## src/rtl/sync_jk_down_counter.sv

```systemverilog
// ---------------------------------------------------------------------------
// sync_jk_down_counter
//
// Presettable synchronous down counter. Every bit is a JK flip-flop in
// toggle mode (J = K = toggle_i), built the same way as the existing up
// counter. The toggle terms come from an explicit ripple of "all lower bits
// are zero" terms, so no adder is inferred.
//
// Ports
//   clk          in   rising-edge clock
//   reset        in   asynchronous active-high reset
//   load         in   synchronous parallel load strobe (beats en)
//   load_val     in   WIDTH  value captured on a load edge
//   en           in   count-down enable / cascade input from lower borrow
//   hold_at_zero in   1 = stop at zero instead of wrapping
//   count        out  WIDTH  current count (JK q)
//   count_n      out  WIDTH  complement of count (JK qbar)
//   zero         out  count == 0
//   borrow       out  underflow strobe, high in the cycle before 0 -> wrap
//
// Optional feature macro: AUTO_RELOAD_EN
//   Defined  : a preset register captures load_val on every load. On
//              underflow the counter reloads from it instead of wrapping.
//   Undefined: underflow wraps 0 -> 2^WIDTH-1.
// ---------------------------------------------------------------------------
module sync_jk_down_counter #(
  parameter int unsigned WIDTH = 4
) (
  input  logic             clk,
  input  logic             reset,
  input  logic             load,
  input  logic [WIDTH-1:0] load_val,
  input  logic             en,
  input  logic             hold_at_zero,
  output logic [WIDTH-1:0] count,
  output logic [WIDTH-1:0] count_n,
  output logic             zero,
  output logic             borrow
);

  logic [WIDTH-1:0] count_q;
  logic [WIDTH-1:0] count_d;
  logic [WIDTH-1:0] toggle;
  logic [WIDTH-1:0] jk_next;
  logic             en_eff;

  assign zero    = ~|count_q;
  assign count   = count_q;
  assign count_n = ~count_q;

  // Reset is included so that borrow stays low while reset is asserted,
  // even though count is zero and en may be high.
  assign borrow  = en & ~load & zero & ~hold_at_zero & ~reset;

  // Holding at zero simply removes the enable from the toggle chain.
  assign en_eff  = en & ~(hold_at_zero & zero);

  // A bit toggles when enabled and every lower bit is zero (down-count carry).
  always_comb begin
    toggle    = '0;
    toggle[0] = en_eff;
    for (int unsigned i = 1; i < WIDTH; i++) begin
      toggle[i] = toggle[i-1] & ~count_q[i-1];
    end
  end

  // JK characteristic equation with J = K = toggle: q+ = J&~q | ~K&q.
  always_comb begin
    jk_next = '0;
    for (int unsigned i = 0; i < WIDTH; i++) begin
      jk_next[i] = (toggle[i] & ~count_q[i]) | (~toggle[i] & count_q[i]);
    end
  end

`ifdef AUTO_RELOAD_EN
  logic [WIDTH-1:0] preset_q;

  always_ff @(posedge clk or posedge reset) begin
    if (reset) begin
      preset_q <= '1;
    end else if (load) begin
      preset_q <= load_val;
    end
  end

  always_comb begin
    count_d = jk_next;
    if (load) begin
      count_d = load_val;
    end else if (borrow) begin
      count_d = preset_q;
    end
  end
`else
  always_comb begin
    count_d = jk_next;
    if (load) begin
      count_d = load_val;
    end
  end
`endif

  always_ff @(posedge clk or posedge reset) begin
    if (reset) begin
      count_q <= '0;
    end else begin
      count_q <= count_d;
    end
  end

endmodule

```

## config.mk

```make
export PLATFORM = ihp-sg13g2
export DESIGN_NAME = sync_jk_down_counter
export DESIGN_NICKNAME = d
export VERILOG_FILES = /design/src/rtl/sync_jk_down_counter.sv
export SDC_FILE = /design/constraint.sdc
export NUM_CORES = 1
export LEC_CHECK = 0
export BUFFER_PORTS_ARGS = -buffer_cell sg13g2_buf_4
export CORE_AREA = 30 30 93 96
export CTS_BUF_LIST = sg13g2_buf_8
export CTS_CLUSTER_SIZE = 5
export DETAILED_ROUTE_END_ITERATION = 12
export DIE_AREA = 0 0 123 126
export PLACE_DENSITY = 0.3
export SYNTH_ARGS = -nofsm -noshare
export SYNTH_HDL_FRONTEND = slang
export SYNTH_SLANG_ARGS = --single-unit
```

## constraint.sdc

```tcl
create_clock -name clk -period 2.3 [get_ports clk]
set_input_delay 0.115 -clock clk [delete_from_list [all_inputs] [get_ports clk]]
set_output_delay 0.115 -clock clk [all_outputs]
set_load 0.005 [all_outputs]
```

=== Word-level counts from Yosys, hierarchy flattened ===
Cells that the tools add are included.

* Register bits after elaboration: 4
* Output and inout bits: 10

* Muxes and demuxes: 1
* Bitwise gates (word level): 31
* Reductions and logical operators: 2

{| class="wikitable"
|+ Operator list
! operator !! count
|-
| bitwise AND 1 bit || 14
|-
| inverter 1 bit || 12
|-
| two-way mux 4 bit || 1
|-
| inverter 4 bit || 1
|-
| bitwise OR 1 bit || 4
|-
| OR reduction 4 bit || 1
|-
| zero test 1 bit || 1
|}

=== Logic depth before layout (Yosys ltp) ===
* Depth in word-level cells: 12
* Depth in mapped cells: 4

=== Worst setup path before layout ===
Ideal clock, no wire load.

* Path kind: reg-to-reg
* From: register count_q[0], in the netlist count[0]
* To: register count_q[3], in the netlist count[3]
* Arrival: 667 ps
* Path slack: 1511 ps
* Cell stages (with the launch flop): 5
* Path buffers: 0
* Clock period less this slack: 789 ps
* Cells stage by stage: dfrbpq_1 > nand2b_2 > nor3_2 > mux2_1 > mux2_1

* Cells in the longest elaborated chain, start to end: 12
* Elaborated cells between the ends (all ways): 14

{| class="wikitable"
|+ Ends and longest elaborated chain
! what !! line !! source
|-
| from (decl) || 41 || <nowiki>logic [WIDTH-1:0] count_q;</nowiki>
|-
| from (signal assigned) || 107 || <nowiki>count_q <= count_d;</nowiki>
|-
| OR reduction 4 bit || 47 || <nowiki>assign zero = ~|count_q;</nowiki>
|-
| zero test 1 bit || 47 ||
|-
| bitwise AND 1 bit || 56 || <nowiki>assign en_eff = en & ~(hold_at_zero & zero);</nowiki>
|-
| inverter 1 bit || 56 ||
|-
| bitwise AND 1 bit || 56 ||
|-
| bitwise AND 1 bit * (3 in a row) || 63 || <nowiki>toggle[i] = toggle[i-1] & ~count_q[i-1];</nowiki>
|-
| inverter 1 bit || 71 || <nowiki>jk_next[i] = (toggle[i] & ~count_q[i]) | (~toggle[i] & count_q[i]);</nowiki>
|-
| bitwise AND 1 bit || 71 ||
|-
| bitwise OR 1 bit * || 71 ||
|-
| two-way mux 4 bit * || 97 || <nowiki>if (load) begin</nowiki>
|-
| named net count_d[3] || 42 || <nowiki>logic [WIDTH-1:0] count_d;</nowiki>
|}

Mark *: on every way through the listed nets, which the timed path passes. The rest lies on a longest branch.

=== Worst setup path after layout ===
* From: register count_q[0], in the netlist count[0]
* To: output borrow

* Cells in the longest elaborated chain, start to end: 5

{| class="wikitable"
|+ Ends and longest elaborated chain
! what !! line !! source
|-
| OR reduction 4 bit || 47 ||
|-
| zero test 1 bit || 47 ||
|-
| bitwise AND 1 bit (3 in a row) || 53 || <nowiki>assign borrow = en & ~load & zero & ~hold_at_zero & ~reset;</nowiki>
|-
| to (decl) || 38 || <nowiki>output logic borrow</nowiki>
|}

Every way passes these cells.

==> impl_metrics.yaml <==
drt:
  drt_iter0_drc: 14
  dr.pass1.iters: 2
  wire_per_inst_um: 29.9
  totalWireLength_mm: 1.61
  drc: 0
  wl_metal2_um: 682
  wl_metal4_um: 0
  antenna_left: 0
  avgViaCountPerCell: 5.09
  wl_metal3_um: 930
  vias: 275
global_routing:
  grt_usage_pct: 1.58
  grt_pass1_vias: 333
  grt_first_pass_wirelength_mm: 2.38
  grt_max_degree: 8
  antenna_found_initial: 0
  grt_overflow: 0
clock_tree:
  path_clk_slew_ns: 0.02
  clk_latency_ns: 0.12
  cts_buffers: 3
  ctsHoldBuffers: 0
  cts_resized: 0
  cts.sinks: 4
  clk_path_buf_depth: 2
  cts_tree: "built"
  cts_setup_buffers: 0
  cts_root_buf: "buf_8"
  h-tree-depth: 1
worst_setup_path:
  cp.arrival_ns: 0.83
  slowest_delay_ns: 0.18
  cpMaxStageDelayCell: "dfrbpq_1"
  path_cells: "nand2b_2, nor3_2, and4_1, buf_4"
  crit_buf_inv: 1
  cp-end-kind: "output port"
  r2r_cells: 4
  required_ns: 2.18
  critPathTopFamily: "simple AND/OR/NAND/NOR gates"
  critPathMaxFanout: 5
  critPathKind: "flop to output port"
  cp.depth: 4
  cp-start-kind: "flop"
power:
  ir_drop_mv: 1.33
  p_total_w: 0.000279
  power.leakage_nw: 206
  p_per_area_nw_per_um2: 348
floorplan:
  die_w_um: 123
  initial_core_util_pct: 11.7
  rows: 17
  io_pins: 19
  fp.dieArea_sq_um: 15500
  coreArea_sq_um: 4010
  taps: 0
  die_h_um: 126
synth:
  synth_top_area_share_pct: 41.9
  ys_types: 17
  ys_top_cells_by_area: "dfrbpq_1, inv_1, a21oi_1, mux2_1, nor3_1"
  ys_warn_count: 1
  avgSynthCellArea_sq_um: 14.2
  ys_ff_latch: 4
  ys_seq_area_share_pct: 41.9
  syn_inst: 33
  yosysTopAreaCell: "dfrbpq_1"
  synth_area_sq_um: 468
  syn_nets: 42
sta:
  report.final.slew_viol_count: 0
  max_slew_margin_pct: 94.0
  fin_crit_sh_pct: 41.0
  finalClockSkew_ns: 0.000990
  hold_viol: 0
  rsz0062_at_grt: "false"
  min_period_ns: 0.942
  worstMarginPinSlew_ns: 0.150
  setup_viol: 0
  drv_fanout: 0
  clock.fmax_mhz: 1060
  layout_setup_ws_ns: 1.36
  tns_ns: 0
final_layout:
  instances_no_fill: 54
  largest_reg_flops: 4
  area_growth_pct: 70.9
  utilization_pct: 20.0
  drive_gt1_share_pct: 42.6
  antennaDiodeCount: 0
  nNetsFinal: 65
placed_design:
  place_inst: 51
  dpl_worst_slack_ns: 1.46
  dp_hpwl_mm: 1.35
  place_congestion: 0.506
  numPortBuffers: 18
job:
  cap_violations: 0
worst_hold_path:
  hp-class: "input pin to flop"
  hold_depth: 3
status:
  status: "complete, no violations"
-- cell families after synthesis --
logic type / share of synthesized area [%]
AND/OR/NAND/NOR: 26.4
multiplexers: 7.75
flip-flops: 41.9
AO/OA/AOI/OAI: 14.7
buffers and inverters: 9.30
-- stage by stage --
| step | hold slack, ns | instance area, sq um |
|---|---|---|
| 4_1_cts | 0.160 | 800 |
| 6_report | 0.164 | 800 |
| 3_5_place_dp | 0.286 | 729 |
| 2_1_floorplan | 0.189 | 468 |
| 5_1_grt | 0.183 | 800 |
| 3_3_place_gp | 0.287 | 729 |
-- layout make-up --
| cell class | count | area [sq um] |
|---|---|---|
| Clock buffer | 3 | 70.8 |
| Fill cell | 295 | 3210 |
| Inverter | 8 | 43.5 |
| Multi-Input combinational cell | 21 | 229 |
| Sequential cell | 4 | 196 |
| Timing Repair Buffer | 18 | 261 |
-- power breakdown --
group | switching (W) | total [W] | internal [W]
sequential | 0.00000745 | 0.000109 | 0.000102
combinational | 0.0000177 | 0.0000480 | 0.0000303
clock | 0.0000262 | 0.000122 | 0.0000953
-- Yosys cell counts --
cell type,n
nor2_1,2
nor3_1,2
mux2_1,2
and2_1,1
and4_1,1
a21oi_1,4
nor2b_1,1
a21o_1,1
a22oi_1,1
o21ai_1,1
inv_1,8
nor3_2,1
nor4_1,1
dfrbpq_1,4
nand2b_1,1
nand2_1,1
nand2b_2,1
-- worst reg2reg max path: stages, from the launching register on --
cell and delay [ns]:
dfrbpq_1 0.18, nand2b_2 0.15, nor3_2 0.10, mux2_1 0.18, mux2_1 0.11
-- final timing paths --
path / from / to / slack, ns
setup / recovery: count[0] / borrow / 1.36
hold / removal: load_val[2] / count[2] / 0.16
setup reg to reg: count[0] / count[3] / 1.45
hold reg to reg: count[1] / count[1] / 0.40
max in group asynchronous: reset / count[1] / 1.97
min in group asynchronous: reset / count[0] / 0.31
-- routing by layer --
metal	GRT usage, %	share of wire (%)
Metal5	0	0
Metal2	2.84	42
Metal3	3.40	58
Metal4	0	0
-- placed cells by master, fill, tap and decap left out --
| master | instances |
|---|---|
| nand2b_2 | 1 |
| a21o_1 | 1 |
| nor3_1 | 2 |
| nor4_1 | 1 |
| nor2_1 | 2 |
| a22oi_1 | 1 |
| o21ai_1 | 1 |
| nand2_1 | 1 |
| nor3_2 | 1 |
| nor2b_1 | 1 |
| a21oi_1 | 4 |
| inv_1 | 8 |
| buf_8 | 3 |
| buf_4 | 18 |
| mux2_1 | 2 |
| and4_1 | 1 |
| nand2b_1 | 1 |
| and2_1 | 1 |
| dfrbpq_1 | 4 |
(Power assumes the default switching activity.)
